File: src/rtl/writeback_stage.sv
`default_nettype none
// ============================================================================
// Module   : writeback_stage
// Purpose  : MEM/WB pipeline register and writeback result select for a
//            5-stage RV32I pipeline. Captures memory-stage results, performs
//            load byte/half extraction with sign or zero extension, and
//            drives the register-file write port and the WB forwarding value.
//            Latency from M to W is one clock.
// Revision : 1.0 - initial release
// ----------------------------------------------------------------------------
// Ports
//   clk          in   clock, all state updates on the rising edge
//   rst          in   synchronous active-high reset
//   StallW       in   hold W register contents
//   FlushW       in   load a bubble into W (overrides StallW)
//   ValidM       in   M slot holds a real instruction
//   RegWriteM    in   instruction writes rd
//   ResultSrcM   in   [1:0] 00 ALU, 01 load, 10 PC+4, 11 reserved (zero)
//   Funct3M      in   [2:0] load type
//   RdM          in   destination register
//   ALUResultM   in   ALU result / load byte address
//   ReadDataM    in   raw aligned data-memory word
//   PCPlus4M     in   link value
//   RdW          out  register-file A3
//   ResultW      out  register-file WD3 and forwarding value
//   RegWriteW    out  register-file WE3, qualified by valid and rd != x0
//   ValidW       out  W slot holds a real instruction
//   RetireCnt    out  [31:0] retired-instruction counter (optional)
// ----------------------------------------------------------------------------
// Build option
//   WB_RETIRE_CNT_EN : when defined, adds the RetireCnt output and counter.
// ============================================================================
module writeback_stage #(
  parameter int DATA_WIDTH    = 32,
  parameter int ADDRESS_WIDTH = 5
) (
  input  logic                     clk,
  input  logic                     rst,
  input  logic                     StallW,
  input  logic                     FlushW,
  input  logic                     ValidM,
  input  logic                     RegWriteM,
  input  logic [1:0]               ResultSrcM,
  input  logic [2:0]               Funct3M,
  input  logic [ADDRESS_WIDTH-1:0] RdM,
  input  logic [DATA_WIDTH-1:0]    ALUResultM,
  input  logic [DATA_WIDTH-1:0]    ReadDataM,
  input  logic [DATA_WIDTH-1:0]    PCPlus4M,
`ifdef WB_RETIRE_CNT_EN
  output logic [31:0]              RetireCnt,
`endif
  output logic [ADDRESS_WIDTH-1:0] RdW,
  output logic [DATA_WIDTH-1:0]    ResultW,
  output logic                     RegWriteW,
  output logic                     ValidW
);

  // Result source encodings
  localparam logic [1:0] SRC_ALU  = 2'b00;
  localparam logic [1:0] SRC_LOAD = 2'b01;
  localparam logic [1:0] SRC_PC4  = 2'b10;

  // Load funct3 encodings
  localparam logic [2:0] F3_LB  = 3'b000;
  localparam logic [2:0] F3_LH  = 3'b001;
  localparam logic [2:0] F3_LW  = 3'b010;
  localparam logic [2:0] F3_LBU = 3'b100;
  localparam logic [2:0] F3_LHU = 3'b101;

  // --------------------------------------------------------------------------
  // W pipeline register
  // --------------------------------------------------------------------------
  logic                     valid_q,      valid_d;
  logic                     regwrite_q,   regwrite_d;
  logic [1:0]               result_src_q, result_src_d;
  logic [2:0]               funct3_q,     funct3_d;
  logic [ADDRESS_WIDTH-1:0] rd_q,         rd_d;
  logic [DATA_WIDTH-1:0]    alu_result_q, alu_result_d;
  logic [DATA_WIDTH-1:0]    read_data_q,  read_data_d;
  logic [DATA_WIDTH-1:0]    pc_plus4_q,   pc_plus4_d;

  // Next-state select: flush beats stall, stall holds, otherwise capture.
  always_comb begin
    valid_d      = valid_q;
    regwrite_d   = regwrite_q;
    result_src_d = result_src_q;
    funct3_d     = funct3_q;
    rd_d         = rd_q;
    alu_result_d = alu_result_q;
    read_data_d  = read_data_q;
    pc_plus4_d   = pc_plus4_q;

    if (FlushW) begin
      valid_d      = 1'b0;
      regwrite_d   = 1'b0;
      result_src_d = 2'b00;
      funct3_d     = 3'b000;
      rd_d         = '0;
      alu_result_d = '0;
      read_data_d  = '0;
      pc_plus4_d   = '0;
    end else if (!StallW) begin
      valid_d      = ValidM;
      regwrite_d   = RegWriteM;
      result_src_d = ResultSrcM;
      funct3_d     = Funct3M;
      rd_d         = RdM;
      alu_result_d = ALUResultM;
      read_data_d  = ReadDataM;
      pc_plus4_d   = PCPlus4M;
    end
  end

  always_ff @(posedge clk) begin
    if (rst) begin
      valid_q      <= 1'b0;
      regwrite_q   <= 1'b0;
      result_src_q <= 2'b00;
      funct3_q     <= 3'b000;
      rd_q         <= '0;
      alu_result_q <= '0;
      read_data_q  <= '0;
      pc_plus4_q   <= '0;
    end else begin
      valid_q      <= valid_d;
      regwrite_q   <= regwrite_d;
      result_src_q <= result_src_d;
      funct3_q     <= funct3_d;
      rd_q         <= rd_d;
      alu_result_q <= alu_result_d;
      read_data_q  <= read_data_d;
      pc_plus4_q   <= pc_plus4_d;
    end
  end

  // --------------------------------------------------------------------------
  // Load extraction. The memory returns the aligned word; the low address
  // bits pick the byte or half within it.
  // --------------------------------------------------------------------------
  logic [1:0]            load_off;
  logic [7:0]            load_byte;
  logic [15:0]           load_half;
  logic [DATA_WIDTH-1:0] load_value;

  assign load_off = alu_result_q[1:0];

  always_comb begin
    load_byte = read_data_q[7:0];
    case (load_off)
      2'd0:    load_byte = read_data_q[7:0];
      2'd1:    load_byte = read_data_q[15:8];
      2'd2:    load_byte = read_data_q[23:16];
      default: load_byte = read_data_q[31:24];
    endcase
    // Halfword accesses ignore off[0]; only the upper/lower half is chosen.
    load_half = load_off[1] ? read_data_q[31:16] : read_data_q[15:0];
  end

  always_comb begin
    load_value = read_data_q;
    case (funct3_q)
      F3_LB:   load_value = {{(DATA_WIDTH-8){load_byte[7]}}, load_byte};
      F3_LH:   load_value = {{(DATA_WIDTH-16){load_half[15]}}, load_half};
      F3_LW:   load_value = read_data_q;
      F3_LBU:  load_value = {{(DATA_WIDTH-8){1'b0}}, load_byte};
      F3_LHU:  load_value = {{(DATA_WIDTH-16){1'b0}}, load_half};
      // Undefined load types pass the raw word through.
      default: load_value = read_data_q;
    endcase
  end

  // --------------------------------------------------------------------------
  // Result select and write enable. Both are combinational from the W
  // register so they stay stable from the capture edge through the falling
  // edge on which the register file commits.
  // --------------------------------------------------------------------------
  always_comb begin
    ResultW = '0;
    case (result_src_q)
      SRC_ALU:  ResultW = alu_result_q;
      SRC_LOAD: ResultW = load_value;
      SRC_PC4:  ResultW = pc_plus4_q;
      default:  ResultW = '0;
    endcase
  end

  // Writes to x0 are suppressed here so the register file never sees them.
  assign RegWriteW = regwrite_q & valid_q & (rd_q != '0);
  assign RdW       = rd_q;
  assign ValidW    = valid_q;

`ifdef WB_RETIRE_CNT_EN
  // --------------------------------------------------------------------------
  // Retire counter: an instruction retires when it leaves W, i.e. W is valid
  // and not stalled. A flush on the same edge still lets the departing
  // instruction count. Wraps naturally at 2^32.
  // --------------------------------------------------------------------------
  logic [31:0] retire_cnt_q, retire_cnt_d;

  always_comb begin
    retire_cnt_d = retire_cnt_q;
    if (valid_q && !StallW) begin
      retire_cnt_d = retire_cnt_q + 32'd1;
    end
  end

  always_ff @(posedge clk) begin
    if (rst) begin
      retire_cnt_q <= 32'd0;
    end else begin
      retire_cnt_q <= retire_cnt_d;
    end
  end

  assign RetireCnt = retire_cnt_q;
`endif

endmodule
`default_nettype wire

File: config.mk
export PLATFORM = asap7
export DESIGN_NAME = writeback_stage
export DESIGN_NICKNAME = d
export VERILOG_FILES = /design/src/rtl/writeback_stage.sv
export SDC_FILE = /design/constraint.sdc
export NUM_CORES = 1
export LEC_CHECK = 0
export ABC_AREA = 1
export BUFFER_PORTS_ARGS = -buffer_cell BUFx2_ASAP7_75t_R
export CAP_MARGIN = 20
export CORE_AREA = 1.2 1.2 15.3 15.5
export CORNER = TC
export CTS_CLUSTER_SIZE = 28
export DETAILED_ROUTE_END_ITERATION = 7
export DIE_AREA = 0 0 16.5 16.7
export HOLD_SLACK_MARGIN = 5.0
export PLACE_DENSITY = 0.72
export SYNTH_ARGS = -nofsm -noshare
export SYNTH_HDL_FRONTEND = slang
export SYNTH_SLANG_ARGS = --single-unit
File: constraint.sdc
# times in ps, capacitances in fF
create_clock -name clk -period 280 [get_ports clk]
set_clock_uncertainty 10 [all_clocks]
set_input_delay 14 -clock clk [delete_from_list [all_inputs] [get_ports clk]]
set_output_delay 14 -clock clk [all_outputs]
set_load 1 [all_outputs]
File: asap7_excerpts/config.mk
# Some lines of asap7/config.mk
# The design's config.mk overrides what is set with ?=.
export DONT_USE_CELLS          = *x1p*_ASAP7* *xp*_ASAP7*
export DONT_USE_CELLS          += SDF* ICG*
export IO_PLACER_H             ?= M4
export IO_PLACER_V             ?= M5
export PLACE_DENSITY ?= 0.60
export MIN_ROUTING_LAYER       ?= M2
export MIN_CLK_ROUTING_LAYER   ?= M4
export MAX_ROUTING_LAYER       ?= M7
File: asap7_excerpts/tech.lef
# Some lines of asap7/lef/asap7_tech_1x_201209.lef
LAYER M2
  TYPE ROUTING ;
  DIRECTION HORIZONTAL ;
  WIDTH 0.018 ;
  PITCH 0.045 0.036 ;
END M2
LAYER M3
  TYPE ROUTING ;
  DIRECTION VERTICAL ;
  PITCH 0.036 ;
  WIDTH 0.018 ;
END M3
LAYER M4
  TYPE ROUTING ;
  DIRECTION HORIZONTAL ;
  PITCH 0.048 ;
  WIDTH 0.024 ;
END M4
LAYER M5
  TYPE ROUTING ;
  DIRECTION VERTICAL ;
  PITCH 0.048 ;
  WIDTH 0.024 ;
END M5
LAYER M6
  TYPE ROUTING ;
  DIRECTION HORIZONTAL ;
  PITCH 0.064 ;
  WIDTH 0.032 ;
END M6
LAYER M7
  TYPE ROUTING ;
  DIRECTION VERTICAL ;
  PITCH 0.064 ;
  WIDTH 0.032 ;
  TYPE ROUTING ;
  DIRECTION VERTICAL ;
END M7
# Some lines of asap7/lef/asap7sc7p5t_28_R_1x_220121a.lef
SITE asap7sc7p5t
  CLASS CORE ;
  SIZE 0.054 BY 0.270 ;
END asap7sc7p5t
File: asap7_excerpts/setRC.tcl
# Some lines of asap7/setRC.tcl
# kohm/um and fF/um, for estimates until the routed wires are extracted.
set_layer_rc -layer M2 -resistance 4.62311E-02 -capacitance 1.84542E-01
set_layer_rc -layer M3 -resistance 3.63251E-02 -capacitance 1.53955E-01
set_layer_rc -layer M4 -resistance 2.03083E-02 -capacitance 1.89434E-01
set_layer_rc -layer M5 -resistance 1.93005E-02 -capacitance 1.71593E-01
set_layer_rc -layer M6 -resistance 1.18619E-02 -capacitance 1.76146E-01
set_layer_rc -layer M7 -resistance 1.25311E-02 -capacitance 1.47030E-01
set_wire_rc -signal -resistance 3.23151E-02 -capacitance 1.73323E-01
set_wire_rc -clock -resistance 5.13971E-02 -capacitance 1.44549E-01
File: asap7_excerpts/cells.lib
/* Excerpt of the cell library that the flow read, with its values unchanged. It holds, for a
   selection of cell families, the type with the most instances after synthesis of the first run. It
   also covers part of the worst setup path after layout of the first run. Some of that path's arcs
   have their delay table, with only the index points near the path's slews and loads. Units and
   nominal conditions, the same in each file, are given once. Everything else is left out. */
/* asap7/lib/NLDM/asap7sc7p5t_INVBUF_RVT_TT_nldm_220122.lib.gz */
library (asap7sc7p5t_INVBUF_RVT_TT_nldm_211120) {
  delay_model : table_lookup;
  capacitive_load_unit (1,ff);
  leakage_power_unit : "1pW";
  time_unit : "1ps";
  voltage_unit : "1V";
  nom_temperature : 25;
  nom_voltage : 0.7;
  operating_conditions (PVT_0P7V_25C) {
    process : 1;
    temperature : 25;
    voltage : 0.7;
  }
  lu_table_template (delay_template_7x7_x1) {
    variable_1 : input_net_transition;
    variable_2 : total_output_net_capacitance;
  }
  cell (BUFx2_ASAP7_75t_R) {
    area : 0.0729;
    leakage_power () {
      value : 136.426;
    }
    pin (Y) {
      direction : output;
      function : "A";
      timing () {
        related_pin : "A";
        timing_sense : positive_unate;
        timing_type : combinational;
        cell_rise (delay_template_7x7_x1) {
          index_1 ("10, 20, 40");
          index_2 ("1.44, 2.88");
          values ( \
            "18.9382, 22.2233", \
            "22.2077, 25.515", \
            "27.6291, 31.04" \
          );
        }
      }
    }
    pin (A) {
      direction : input;
      capacitance : 0.534279;
    }
  }
  cell (INVx1_ASAP7_75t_R) {
    area : 0.04374;
    leakage_power () {
      value : 51.1588;
    }
    pin (Y) {
      direction : output;
      function : "!A";
    }
    pin (A) {
      direction : input;
      capacitance : 0.619928;
    }
  }
}
/* asap7/lib/NLDM/asap7sc7p5t_OA_RVT_TT_nldm_211120.lib.gz */
library (asap7sc7p5t_OA_RVT_TT_nldm_211120) {
  lu_table_template (delay_template_7x7_x1) {
    variable_1 : input_net_transition;
    variable_2 : total_output_net_capacitance;
  }
  cell (OA211x2_ASAP7_75t_R) {
    area : 0.11664;
    leakage_power () {
      value : 158.446;
    }
    pin (Y) {
      direction : output;
      function : "(A1 * B * C) + (A2 * B * C)";
    }
    pin (A1) {
      direction : input;
      capacitance : 0.488092;
    }
    pin (A2) {
      direction : input;
      capacitance : 0.516908;
    }
    pin (B) {
      direction : input;
      capacitance : 0.393812;
    }
    pin (C) {
      direction : input;
      capacitance : 0.404454;
    }
  }
  cell (OAI21x1_ASAP7_75t_R) {
    area : 0.11664;
    pin (Y) {
      direction : output;
      function : "(!A1 * !A2) + (!B)";
      timing () {
        related_pin : "A2";
        timing_sense : negative_unate;
        timing_type : combinational;
        cell_rise (delay_template_7x7_x1) {
          index_1 ("10, 20, 40");
          index_2 ("0.72, 1.44, 2.88");
          values ( \
            "11.6909, 14.5349, 20.1832", \
            "14.1583, 17.2087, 22.8561", \
            "17.7709, 21.4119, 27.9083" \
          );
        }
      }
    }
    pin (A1) {
      direction : input;
      capacitance : 1.1124;
    }
    pin (A2) {
      direction : input;
      capacitance : 0.952497;
    }
    pin (B) {
      direction : input;
      capacitance : 1.25069;
    }
  }
}
/* asap7/lib/NLDM/asap7sc7p5t_SEQ_RVT_TT_nldm_220123.lib */
library (asap7sc7p5t_SEQ_RVT_TT_nldm_220123) {
  lu_table_template (delay_template_7x7) {
    variable_1 : input_net_transition;
    variable_2 : total_output_net_capacitance;
  }
  cell (DFFHQNx1_ASAP7_75t_R) {
    area : 0.2916;
    leakage_power () {
      value : 229.737;
    }
    pin (QN) {
      direction : output;
      function : "IQN";
    }
    pin (CLK) {
      direction : input;
      capacitance : 0.474736;
    }
    pin (D) {
      direction : input;
      capacitance : 0.558822;
    }
    ff (IQN,IQNN) {
      clocked_on : "CLK";
      next_state : "!D";
    }
  }
  cell (DFFHQNx2_ASAP7_75t_R) {
    area : 0.30618;
    pin (QN) {
      direction : output;
      function : "IQN";
      timing () {
        related_pin : "CLK";
        timing_sense : non_unate;
        timing_type : rising_edge;
        cell_fall (delay_template_7x7) {
          index_1 ("20, 40");
          index_2 ("2.88, 5.76");
          values ( \
            "68.0518, 77.445", \
            "73.7106, 83.1076" \
          );
        }
      }
    }
    pin (CLK) {
      direction : input;
      capacitance : 0.474859;
    }
    pin (D) {
      direction : input;
      capacitance : 0.559029;
    }
    ff (IQN,IQNN) {
      clocked_on : "CLK";
      next_state : "!D";
    }
  }
}
/* asap7/lib/NLDM/asap7sc7p5t_SIMPLE_RVT_TT_nldm_211120.lib.gz */
library (asap7sc7p5t_SIMPLE_RVT_TT_nldm_211120) {
  lu_table_template (delay_template_7x7_x1) {
    variable_1 : input_net_transition;
    variable_2 : total_output_net_capacitance;
  }
  cell (NAND2x1_ASAP7_75t_R) {
    area : 0.08748;
    leakage_power () {
      value : 91.2355;
    }
    pin (Y) {
      direction : output;
      function : "(!A) + (!B)";
    }
    pin (A) {
      direction : input;
      capacitance : 0.990183;
    }
    pin (B) {
      direction : input;
      capacitance : 0.990331;
    }
  }
  cell (NOR3x1_ASAP7_75t_R) {
    area : 0.16038;
    pin (Y) {
      direction : output;
      function : "(!A * !B * !C)";
      timing () {
        related_pin : "A";
        timing_sense : negative_unate;
        timing_type : combinational;
        cell_fall (delay_template_7x7_x1) {
          index_1 ("20, 40, 80");
          index_2 ("0.72, 1.44");
          values ( \
            "13.0715, 16.1143", \
            "17.0193, 21.0426", \
            "22.5826, 27.9896" \
          );
        }
      }
    }
    pin (A) {
      direction : input;
      capacitance : 1.31584;
    }
    pin (B) {
      direction : input;
      capacitance : 1.27821;
    }
    pin (C) {
      direction : input;
      capacitance : 1.2352;
    }
  }
}
**After elaboration in Yosys (flattened, before gate mapping)**

Index checks and enable logic that the tools add are counted.

- Eq/ne operators: 7
- Muxes and demuxes: 4
- Bitwise gates (word level): 2
- Reduce and logical (&&, ||, !) cells: 5

Operators by type and width:

| operator | count |
|---|---|
| one-hot mux 32 bit (4 select lines) | 1 |
| one-hot mux 32 bit (3 select lines) | 1 |
| one-hot mux 8 bit (3 select lines) | 1 |
| 2-to-1 mux 16 bit | 1 |
| == test 3 bit, second input constant | 2 |
| nonzero test 5 bit | 1 |
| == test 2 x 1 -> 1 bit, second input constant | 2 |
| == test 2 bit, second input constant | 2 |
| logical NOT 2 bit | 2 |
| == test 3 x 1 -> 1 bit, second input constant | 1 |
| logical NOT 3 bit | 1 |
| bitwise AND 1 bit | 2 |
| OR reduction 2 bit | 1 |

- Register bits after elaboration: 108

**Depth between registers and ports, before layout**

Gate-level depths: netlist of the first run.

- Depth after elaboration: 4
- Depth in mapped cells: 9
- Gate-level depth less buffers: 6

**Worst setup path before layout of the first run**

OpenSTA, ideal clock, no wires.

- Path type: register to output
- Start point: register alu_result_q[1]
- End point: output port ResultW[16]
- Arrival time: 237.1 ps
- Data required time: 256.0 ps
- Slack: 18.9 ps
- Cell stages (with the launch flop): 10
- Path buffers: 3
- Cell sequence: DFFHQNx1 BUFx6f INVx2 BUFx6f NOR2x2 OAI21x1 AOI21x1 BUFx6f NOR3x1 OAI21x1

- Cells in the longest elaborated chain, start to end: 4
- Elaborated cells on any way between the ends: 7
- Classes of those cells: 2 x eq/ne; 4 x mux; 1 x reduce/logical

RTL lines:

| element | RTL line | RTL |
|---|---|---|
| from (decl) | 78 | `logic [DATA_WIDTH-1:0] alu_result_q, alu_result_d;` |
| from (signal assigned) | 130 | `alu_result_q <= alu_result_d;` |
| == test 2 bit, or another cell as far along | 149 | `case (load_off)` |
| one-hot mux 8 bit (3 select lines) | 149 |  |
| one-hot mux 32 bit (4 select lines) * | 161 | `case (funct3_q)` |
| one-hot mux 32 bit (3 select lines) * | 179 | `case (result_src_q)` |
| to (decl) | 53 | `output logic [DATA_WIDTH-1:0] ResultW,` |

Every way passes the cells marked *; elsewhere a longest branch is shown, timed or not.

**Worst setup path after layout of the first run**

- Start point: register alu_result_q[1]
- End point: output port ResultW[26]

Same word-level chain as after synthesis.

**Use of the excerpt's cells after synthesis of the first run**

Instances and area:

| library cell | count | area of all instances (um2) |
|---|---|---|
| NAND2x1 | 128 | 11.197 |
| DFFHQNx1 | 108 | 31.493 |
| OA211x2 | 108 | 12.597 |
| INVx1 | 81 | 3.543 |
| BUFx2 | 51 | 3.718 |
| OAI21x1 | 39 | 4.549 |
| NOR3x1 | 19 | 3.047 |
| types not in the excerpt (22) | 140 | 15.499 |
| all cells | 674 | 85.643 |

**Cell delays on the worst setup path of the routed design of the first run**

Loads are pin plus wire capacitance. Wire resistance can move a delay away from a plain table lookup.

- Path type: register to output
- Launch clock arrival: 67.6 ps

Arcs:

| library cell | arc | edge in and out | input wire delay (ps) | slew at the input (ps) | fanout | load capacitance (fF) | arc delay (ps) | output arrival (ps) |
|---|---|---|---|---|---|---|---|---|
| DFFHQNx2 | CLK to QN | rise to fall | 0.0 | 32.5 | 4 | 5.14 | 78.8 | 146.4 |
| BUFx6f | A to Y | fall to fall | 0.3 | 39.8 | 2 | 3.34 | 27.5 | 174.2 |
| NOR2x2 | B to Y | fall to rise | 0.2 | 9.6 | 2 | 2.28 | 11.5 | 185.9 |
| OAI21x1 | A1 to Y | rise to fall | 0.1 | 20.2 | 2 | 1.96 | 14.6 | 200.6 |
| AOI21x1 | A2 to Y | fall to rise | 0.2 | 23.3 | 2 | 2.59 | 22.4 | 223.2 |
| BUFx6f | A to Y | rise to rise | 0.2 | 30.7 | 2 | 3.27 | 22.6 | 245.9 |
| BUFx6f | A to Y | rise to rise | 0.2 | 10.0 | 6 | 9.64 | 20.2 | 266.4 |
| NOR3x1 | A to Y | rise to fall | 2.9 | 22.1 | 1 | 1.27 | 15.8 | 285.2 |
| OAI21x1 | A2 to Y | fall to rise | 0.1 | 22.0 | 1 | 0.64 | 14.2 | 299.5 |
| BUFx2 | A to Y | rise to rise | 0.0 | 25.1 | 1 | 1.24 | 23.1 | 322.6 |

- Arrival time: 322.8 ps
- Data required time: 256.0 ps
- Slack: -66.8 ps

==> metrics.md, run 1 <==
| Metric | Value |
|---|---|
| Finished Layout Cells | 1258 |
| Main synth FF type | DFFHQNx1 |
| Die area | 276 µm² |
| Largest net degree at the start of global routing | 109 |
| Routed wire length | 2370 µm |
| I/O Buffers | 150 |
| Vias in the first global route | 6901 |
| Min Tclk post-route | 347 ps |
| Clock latency at the later pin of the worst-skew pair | 67 ps |
| WS Path Type | register to primary output |
| Most common cell on crit path | BUFx6f |
| IO Count | 151 |
| Power per Cell Area | 8180 nW/µm² |
| Violated checks | negative setup slack |
| Grt ovf | 0 |
| Crit path buf inv count | 4 |
| Pleak | 122 nW |
| Async set-reset flop share out of synthesis | 0% |
| Post-synthesis cell count | 674 |
| DRC viols | 0 |
| Synthesized net count | 786 |
| Distinct cell type count after synthesis | 29 |
| Clk root buf | BUFx4 |
| CP max FO | 6 |
| DRT antenna net count | 0 |
| Commonest non-fill, non-tap cell in the layout | BUFx2 |
| Wire per inst | 1.89 µm |
| Placed cells | 898 |
| Worst ir drop on vdd | 4.78 mV |
| TritonCTS buffer count | 9 |
| H-tree depth | 3 |
| Slew @ Worst Pin | 168 ps |
| Cell area after layout | 128 µm² |
| Worst path slowest cell | DFFHQNx2 |
| Layout Nets | 1261 |
| Total iterations of the first detailed-routing run | 4 |
| Cell area after placement | 98.2 µm² |
| #FFs+latches synth | 108 |
| Reg clk slew, reported paths | 33 ps |
| RSZ-0062 raised after global routing | yes |
| Max clock buf depth | 2 |
| Register area share after synthesis | 36.8% |
| Final period utilization | 124% |
| Synth warn | 1 |
| HPWL after DPL | 1500 µm |
| Worst Setup End Kind | primary output |
| First-pass GRT wire length | 3370 µm |
| Vias per inst | 6.35 |
| Worst path max stage delay | 79 ps |
| Worst setup path start | alu_result_q[1] |
| CTS tree | built |
| CORE AREA | 197 µm² |
| FF/Latch Area | 31.5 µm² |
| Kind of start point of the critical path | register |
| Die width | 16.5 µm |
| Hold Fails Final Rpt | 0 |
| Initial DRC Count | 183 |
| Most frequent cells in the layout | BUFx2, NAND2x1, OA211x2 |
| FMAX | 2880 MHz |
| Final setup margin | -66.8 ps |
| FILL cells | 1000 |
| Critical Path RT | 256 ps |
| Tot GR Track Use | 9.58% |
| Synth Cell Area | 85.6 µm² |
| Status | finished with violations |
| Fraction of final layout cells sized beyond drive strength 1 | 58.5% |
| Crit-path cells | BUFx6f -> NOR2x2 -> OAI21x1 -> AOI21x1 -> BUFx6f -> BUFx6f -> NOR3x1 -> OAI21x1 -> BUFx2 |
| Final setup vio count | 32 |
| Max-Cap Viols | 0 |
| Routability cong. | 0.573 |
| Ant. Diodes | 0 |
| Row cnt | 52 |
| P&R area growth vs syn | 49.0% |
| Max-Slew Margin vs Limit | 47.6% |
| Start point of the worst hold path | StallW |
| HP Class | input pin to register |
| Starting density of the core | 43.4% |
| CTS sink count | 108 |
| Pins Over Slew Limit | 0 |
| Worst r2r src | alu_result_q[1] |
| Die Y-Extent | 16.7 µm |
| Area of the multi-input gates | 46.9 µm² |
| Via count | 7986 |
| Synthesized area per cell | 0.127 µm² |
| Largest delay share family, worst path | buffers and inverters |
| Arr. time, crit path | 323 ps |
[path summary, 6_finish.rpt]
path	to	slack (ps)	depth (start not counted)
hold reg to reg	pc_plus4_q[27]	89	3
setup / recovery	ResultW[26]	-67	9
hold / removal	RdW[1]	10	3
setup reg to reg	alu_result_q[1]	82	5
[registers in the layout (all words and copies together), names as in the netlist]
signal	cells
RdW	5
funct3_q	3
pc_plus4_q	32
alu_result_q	32
result_src_q	2
ValidW	1
read_data_q	32
regwrite_q	1
[power by group]
| part | switching, mW | internal, mW |
|---|---|---|
| Clock | 0.162 | 0.113 |
| Combinational | 0.123 | 0.152 |
| Sequential | 0.0184 | 0.475 |
| Total | 0.303 | 0.740 |
[metal layers]
metal	vias to the layer above	global-route usage, %	routed length (µm)
M1	3217	-	-
M2	4212	20.6	827
M3	460	19.3	1220
M4	97	3.16	220
M5	0	3.65	109
M6	0	0	0
M7	-	0	0
[tightest hold or removal path, stage by stage]
cell	delay, ps
BUFx6f	25
OA211x2	44
BUFx2	18
[per-stage QoR]
| step | hold WS, ps | util [%] | power (mW) | setup TNS [ps] | worst slack (ps) |
|---|---|---|---|---|---|
| CTS | -38.7 | 58.4 | 1.00 | -1824 | -63.1 |
| global placement | 39.4 | 49.8 | 0.701 | 0 | 13.1 |
| global route | 8.05 | 64.7 | 1.07 | -2375 | -80.8 |
| floorplan | 23.1 | - | 0.649 | 0 | 18.9 |
| finish | 10.1 | 64.7 | 1.04 | -1956 | -66.8 |
| detailed placement | 39.5 | 49.8 | 0.702 | 0 | 10.1 |
[final cells by class]
type / count / area share, %
multi-input combinational: 426 / 36.8
timing repair buffer: 521 / 31.8
sequential: 108 / 24.7
inverter: 83 / 2.91
tap: 104 / 2.38
clock buffer: 13 / 1.26
clock inverter: 3 / 0.240
[cells by family (layout without fill, tap and decap cells)]
kind of cell              count (synthesis)  after routing  share of synthesized area (%)
buffers and inverters                   140            620                           9.57
and+or+nand+nor                         207            207                           23.1
AOI/OAI and AO/OA                       217            217                           30.2
DFF                                     108            108                           36.8
xor gates and xnor gates                  2              2                          0.375
[what timing repair did]
| item | in CTS | in global routing |
|---|---|---|
| gates resized for setup | 16 | 33 |
| hold buffers | 186 | 138 |
| setup buffers | 10 | 7 |
| pin swaps | 2 | 7 |
| gates cloned | 1 | 2 |
| hold endpoints to repair | 108 | 46 |
| endpoints found under the setup margin | 32 | 32 |
[cells in the mapped netlist (2+ instances only)]
cell type  number  share of area, %
INVx1          81               4.1
OA211x2       108                15
OR2x2           3              0.31
AOI22x1        31               5.3
OAI21x1        39               5.3
OAI22x1         3              0.51
DFFHQNx1      108                37
AOI21x1        14               1.9
NOR2x1         47               4.8
OA21x2          4              0.48
AO21x1         16               1.6
BUFx2          51               4.3
NOR3x1         19               3.6
AND3x1          2              0.20
AND2x2          4              0.41
NAND2x1       128                13
BUFx6f          4              0.68
Power figures use the tool's default switching activity.
==> inputs of run 2 (changes only) <==
--- a/config.mk
+++ b/config.mk
@@ -10,6 +10,7 @@
 export CAP_MARGIN = 20
 export CORE_AREA = 1.2 1.2 15.3 15.5
 export CORNER = TC
+export CTS_BUF_LIST = BUFx4_ASAP7_75t_R
 export CTS_CLUSTER_SIZE = 28
 export DETAILED_ROUTE_END_ITERATION = 7
 export DIE_AREA = 0 0 16.5 16.7
==> constraint.sdc (replaced) <==
# times in ps, capacitances in fF
create_clock -name clk -period 381 [get_ports clk]
set_clock_uncertainty 10 [all_clocks]
set_input_delay 19.05 -clock clk [delete_from_list [all_inputs] [get_ports clk]]
set_output_delay 19.05 -clock clk [all_outputs]
set_load 1 [all_outputs]
==> run 2 against run 1 <==
Against the previous run:
- the flow now finishes without violations
- sequential share of layout area rose by 0.85 points
- routed wire length fell by 3.1%
- final cell count fell by 2.1%
- combinational power fell by 31%
- utilization fell by 2.2 points
- largest power group unchanged
==> metrics.md, run 2 (synthesized netlist as in run 1, its figures left out) <==
| Metric | Value |
|---|---|
| Status | finished clean |
| Wire per inst | 1.87 µm (-1.1%) |
| Largest regs | alu_result_q x32, pc_plus4_q x32, read_data_q x32 |
| HP Class | input pin to register |
| Final period utilization | 96.9% |
| Worst path max stage delay | 75 ps (-4 ps) |
| Critical Path RT | 352 ps (+96 ps) |
| Kind of start point of the critical path | register |
| Die width | 16.5 µm (unchanged) |
| M4 wire len | 206 µm (-6.4%) |
| Worst ir drop on vdd | 2.71 mV (-43%) |
| Vias per inst | 6.41 (+1.0%) |
| First-pass GRT wire length | 3350 µm (-0.45%) |
| Starting density of the core | 43.4% (unchanged) |
| Clk root buf | BUFx4 |
| WS Path Type | register to primary output |
| Worst path slowest cell | DFFHQNx1 |
| CP max FO | 24 (+18) |
| Routed wire length | 2300 µm (-3.1%) |
| WHS Path Cells | 5 (+2) |
| Arr. time, crit path | 340 ps (+17 ps) |
| Min Tclk post-route | 369 ps |
| DRT antenna net count | 0 (unchanged) |
| Layout Nets | 1235 (-2.1%) |
| CTS tree | built |
| Die area | 276 µm² (unchanged) |
| Max clock buf depth | 2 (unchanged) |
| Pins Over Slew Limit | 0 (unchanged) |
| Fraction of final layout cells sized beyond drive strength 1 | 56.5% (-2.0 points) |
| Crit-path cells | INVx2 -> BUFx6f -> NOR2x2 -> OAI21x1 -> AOI21x1 -> BUFx10 -> NOR3x1 -> OAI21x1 -> BUFx2 |
| WL M2 | 829 µm (+0.24%) |
| Max-Slew Margin vs Limit | 38.5% (-9.0 points) |
| Cells on worst reg2reg path | 4 (-1) |
| Commonest non-fill, non-tap cell in the layout | BUFx2 |
| Die Y-Extent | 16.7 µm (unchanged) |
| FMAX | 2710 MHz |
| TritonCTS buffer count | 9 (unchanged) |
| CORE AREA | 197 µm² (unchanged) |
| Largest net degree at the start of global routing | 100 (-8.3%) |
| Internal reg-to-reg setup slack | 197 ps (+115 ps) |
| Most frequent cells in the layout | BUFx2, NAND2x1, DFFHQNx1, OA211x2, INVx1 |
| Grt ovf | 0 (unchanged) |
| Power per Cell Area | 5970 nW/µm² (-27%) |
| Cell area after placement | 97.0 µm² (-1.3%) |
| Initial DRC Count | 154 (-16%) |
| IO Count | 151 (unchanged) |
| Hold Fails Final Rpt | 0 (unchanged) |
| Reg clk slew, reported paths | 36 ps (+3 ps) |
| DRC viols | 0 (unchanged) |
| Row cnt | 52 (unchanged) |
| Tot GR Track Use | 9.46% (-0.12 points) |
| Highest metal layer with signal wires | M5 |
| Worst setup path start | alu_result_q[1] |
| Placed cells | 887 (-1.2%) |
| Cell area after layout | 123 µm² (-3.4%) |
| P&R area growth vs syn | 44.0% |
| Start point of the worst hold path | PCPlus4M[28] |
| Vias in the first global route | 6937 (+0.52%) |
| Via count | 7899 (-1.1%) |
| Total iterations of the first detailed-routing run | 4 (unchanged) |
| Worst r2r dst | funct3_q[1] |
| CTS sink count | 108 (unchanged) |
| Ant. Diodes | 0 (unchanged) |
| Routability cong. | 0.570 (-0.40%) |
| Pleak | 113 nW (-7.5%) |
| Worst Setup End Kind | primary output |
| I/O Buffers | 150 (unchanged) |
| Final setup vio count | 0 (-100%) |
| HPWL after DPL | 1490 µm (-0.87%) |
| Finished Layout Cells | 1232 (-2.1%) |
| Worst r2r src | funct3_q[1] |
| Clock latency at the later pin of the worst-skew pair | 70 ps (+3 ps) |
| Max-Cap Viols | 0 (unchanged) |
| Hold path endpoint | pc_plus4_q[28] |
| Most common cell on crit path | OAI21x1 |
| Slew @ Worst Pin | 197 ps (+28.9 ps) |
| H-tree depth | 3 (unchanged) |
| M3 WL | 1160 µm (-4.3%) |
==> run 2: cell count changes in the layout (fill, tap and decap cells not counted), moves of 2 or more <==
cell / before / now
INVx2: 1 / 3
BUFx10: 4 / 2
BUFx2: 458 / 473
NOR3x2: 5 / 1
NAND2x1: 126 / 128
NOR2x1: 42 / 47
BUFx12f: 3 / 0
INVx4: 1 / 4
NOR3x1: 15 / 19
BUFx3: 43 / 12
INVx3: 2 / 0
NAND2x2: 2 / 0
BUFx6f: 16 / 8
NOR2x2: 6 / 1
==> run 2: routing by layer <==
| metal | vias to the layer above | GRT usage [%] |
|---|---|---|
| M1 | 3169 | - |
| M2 | 4200 | 20.7 |
| M3 | 431 | 19.1 |
| M4 | 99 | 3.25 |
| M5 | 0 | 3.01 |
| M6 | 0 | 0 |
| M7 | - | 0 |
==> run 2: worst max-delay path by stage <==
stage / endpoint / depth (start not counted)
2_1_floorplan: ResultW[16] / 9
3_3_place_gp: ResultW[26] / 9
3_5_place_dp: ResultW[29] / 9
4_1_cts: ResultW[29] / 9
5_1_grt: ResultW[21] / 9
6_report: ResultW[21] / 9
==> run 2: layout make-up <==
| class | count | area [µm²] |
|---|---|---|
| clock buffer | 9 | 0.919 |
| clock inverter | 7 | 1.08 |
| fill | 992 | 73.8 |
| inverter | 83 | 3.70 |
| multi-input combinational | 426 | 46.0 |
| sequential | 108 | 31.5 |
| tap | 104 | 3.03 |
| timing repair buffer | 495 | 37.1 |
==> run 2: report_power, final <==
part           leakage (nW)  internal, mW  switching, mW
clock network          1.94        0.0543          0.128
logic                  87.0         0.104         0.0869
registers              24.1         0.349         0.0134
total                   113         0.507          0.228
==> run 2: stage by stage <==
step | worst slack [ps] | TNS [ps] | util [%] | hold WS [ps] | power [mW]
2_1_floorplan | 115 | 0 | - | 28.2 | 0.477
3_3_place_gp | 77.8 | 0 | 49.2 | 44.4 | 0.513
3_5_place_dp | 70.7 | 0 | 49.2 | 44.6 | 0.513
4_1_cts | 2.53 | 0 | 57.3 | -35.5 | 0.712
5_1_grt | -0.899 | -0.899 | 62.5 | 11.6 | 0.754
6_report | 11.8 | 0 | 62.5 | 15.2 | 0.736
==> run 2: what timing repair did <==
action | 4_1_cts | 5_1_grt
pin swaps | 1 | 0
setup buffers | 4 | 1
hold endpoints to repair | 108 | 47
hold buffers | 183 | 141
gates resized for setup | 4 | 1
setup endpoints to repair | 27 | 24
==> run 2: critical path, delay by kind of cell, from the launching register on <==
family          cells  cell delay, ps
simple gates        2              34
compound gates      3              49
flops               1              75
buf+inv             4             103
==> inputs of run 3 (changes only) <==
--- a/config.mk
+++ b/config.mk
@@ -10,12 +10,12 @@
 export CAP_MARGIN = 20
 export CORE_AREA = 1.2 1.2 15.3 15.5
 export CORNER = TC
-export CTS_BUF_LIST = BUFx4_ASAP7_75t_R
-export CTS_CLUSTER_SIZE = 28
+export CTS_CLUSTER_SIZE = 14
 export DETAILED_ROUTE_END_ITERATION = 7
 export DIE_AREA = 0 0 16.5 16.7
 export HOLD_SLACK_MARGIN = 5.0
 export PLACE_DENSITY = 0.72
+export SLEW_MARGIN = 20
 export SYNTH_ARGS = -nofsm -noshare
 export SYNTH_HDL_FRONTEND = slang
 export SYNTH_SLANG_ARGS = --single-unit
==> run 3 against run 2 <==
Against the previous run:
- design area up 1.2%
- final cell count grew 0.16%
- sequential power hardly changed
- via count shrank 0.43%
- non-clock buffer count is 2 higher
- combinational power about the same
- global-route usage barely moved
- worst hold slack gained 0.69 ps
- power up 12%
==> metrics.md, run 3 (synthesized netlist as in run 1, its figures left out) <==
| Metric | Value |
|---|---|
| Kind of start point of the critical path | register |
| Ant. Diodes | 0 (unchanged) |
| Starting density of the core | 43.4% (unchanged) |
| Sw Share | 27.9% (-3.2 points) |
| Arr. time, crit path | 340 ps (about the same) |
| First-pass GRT wire length | 3360 µm (+0.15%) |
| DRC viols | 0 (unchanged) |
| Finished Layout Cells | 1234 (+0.16%) |
| Crit-path cells | BUFx3 -> BUFx4f -> XOR2x2 -> NOR2x1 -> NAND2x1 -> AOI21x1 -> OAI21x1 -> BUFx2 |
| TritonCTS buffer count | 9 (unchanged) |
| Wire per inst | 1.87 µm (about the same) |
| Area of the multi-input gates | 46.0 µm² (unchanged) |
| Worst path max stage delay | 70 ps (-5 ps) |
| WL M2 | 840 µm (+1.3%) |
| Tot GR Track Use | 9.49% (+0.028 points) |
| CP max FO | 20 (-17%) |
| Power Internal | 0.592 mW (+17%) |
| WS Path Type | register to primary output |
| Final period utilization | 96.8% (about the same) |
| HP Class | input pin to register |
| Min Tclk post-route | 369 ps (-0.354 ps) |
| Initial DRC Count | 164 (+6.5%) |
| Share of power burned in registers | 44.1% (-5.2 points) |
| Largest regs | alu_result_q x32, pc_plus4_q x32, read_data_q x32 |
| Pwr Total | 0.821 mW (+12%) |
| Total iterations of the first detailed-routing run | 4 (unchanged) |
| Worst r2r src | funct3_q[1] |
| FMAX | 2710 MHz (about the same) |
| Start point of the worst hold path | PCPlus4M[28] |
| Status | finished clean |
| Most frequent cells in the layout | BUFx2, NAND2x1, DFFHQNx1, OA211x2, INVx1 |
| Worst Setup End Kind | primary output |
| Final hold slack | 15.9 ps (+0.690 ps) |
| Fraction of final layout cells sized beyond drive strength 1 | 56.5% (+0.077 points) |
| RSZ-0062 raised after global routing | no |
| Commonest non-fill, non-tap cell in the layout | BUFx2 |
| P&R area growth vs syn | 45.7% |
| Die Y-Extent | 16.7 µm (unchanged) |
| I/O Buffers | 150 (unchanged) |
| CORE AREA | 197 µm² (unchanged) |
| Placed cells | 887 (unchanged) |
| Via count | 7865 (-0.43%) |
| H-tree depth | 3 (unchanged) |
| Die area | 276 µm² (unchanged) |
| Die width | 16.5 µm (unchanged) |
| Hold Fails Final Rpt | 0 (unchanged) |
| Max-Cap Viols | 0 (unchanged) |
| HPWL after DPL | 1490 µm (unchanged) |
| Routability cong. | 0.570 (unchanged) |
| Comb pwr share | 23.4% (-2.5 points) |
| Vias in the first global route | 6895 (-0.61%) |
| FILL cells | 976 (-1.6%) |
| FF/Latch Area | 31.5 µm² (unchanged) |
| Worst slack, placed | 70.7 ps (unchanged) |
| Largest net degree at the start of global routing | 100 (unchanged) |
| Worst ir drop on vdd | 3.33 mV (+23%) |
| Routed wire length | 2310 µm (+0.26%) |
| Max-Slew Margin vs Limit | 35.6% (-2.9 points) |
| Worst path slowest cell | DFFHQNx1 |
| Layout Nets | 1237 (+0.16%) |
| Final setup margin | 12.2 ps (+0.354 ps) |
| Clock latency at the later pin of the worst-skew pair | 70 ps (about the same) |
| Reg clk slew, reported paths | 35 ps (about the same) |
| Psw | 0.229 mW (+0.30%) |
| Max clock buf depth | 2 (unchanged) |
| Pins Over Slew Limit | 0 (unchanged) |
| IO Count | 151 (unchanged) |
| Grt ovf | 0 (unchanged) |
| M3 WL | 1150 µm (-0.86%) |
| Total negative slack | 0 ps (unchanged) |
| DRT antenna net count | 0 (unchanged) |
| Power per Cell Area | 6580 nW/µm² (+10%) |
| Vias per inst | 6.37 (-0.59%) |
| Critical Path RT | 352 ps (about the same) |
| M4 wire len | 212 µm (+2.9%) |
| Row cnt | 52 (unchanged) |
| Clk root buf | BUFx4 |
| Worst setup path start | alu_result_q[1] |
| Clock power frac | 32.5% (+7.7 points) |
| Highest metal layer with signal wires | M5 |
| CTS sink count | 108 (unchanged) |
| Slew @ Worst Pin | 206 ps (+9.36 ps) |
| CTS tree | built |
| Pleak | 116 nW (+2.4%) |
| Final setup vio count | 0 (unchanged) |
run 3: cell count changes in the layout (fill, tap and decap cells not counted), sizes merged:
cell  before  now
BUF      504  510
INV       88   84
run 3: repair_timing:
action	4_1_cts	5_1_grt
cloned	0	1
pin swaps	1	1
gates resized for setup	4	5
setup buffers	4	2
endpoints found under the hold margin	108	47
hold buffers	183	141
endpoints found under the setup margin	27	27
run 3: power groups by stage:
| stage | combinational, mW | clock, mW | sequential (mW) |
|---|---|---|---|
| 6_report | 0.192 | 0.267 | 0.362 |
| 5_1_grt | 0.201 | 0.276 | 0.363 |
| 4_1_cts | 0.166 | 0.268 | 0.362 |
| 3_5_place_dp | 0.136 | 0 | 0.377 |
| 3_3_place_gp | 0.136 | 0 | 0.377 |
| 2_1_floorplan | 0.103 | 0 | 0.374 |
run 3: routing by layer:
layer  vias to the layer above  global-route usage (%)
M7                           -                       0
M3                         440                    19.1
M4                          96                    3.22
M1                        3173                       -
M6                           0                       0
M5                           0                    2.98
M2                        4156                    20.9
run 3: per-stage QoR:
stage,cell area [µm²],util [%]
floorplan,85.6,-
global placement,97.0,49.2
detailed placement,97.0,49.2
CTS,114,57.9
global route,125,63.3
finish,125,63.3
run 3: path summary, 6_finish.rpt:
check | endpoint | slack (ps) | cells past startpoint
min | pc_plus4_q[28] | 16 | 5
max | ResultW[2] | 12 | 8
max reg2reg | funct3_q[1] | 197 | 4
min reg2reg | read_data_q[4] | 89 | 3
run 3: area by class of cell:
class | count | area share, %
Clock inverter | 3 | 0.608
Sequential cell | 108 | 25.2
Multi-Input combinational cell | 426 | 36.8
Tap cell | 104 | 2.43
Clock buffer | 13 | 1.95
Timing Repair Buffer | 497 | 30.0
Inverter | 83 | 2.97
run 3: critical path, delay by kind of cell, from the launching register on:
family / cells / cell delay (ps)
xor gates and xnor gates: 1 / 52
buffers and inverters: 3 / 85
DFF: 1 / 70
and+or+nand+nor: 2 / 31
AOI/OAI and AO/OA: 2 / 26
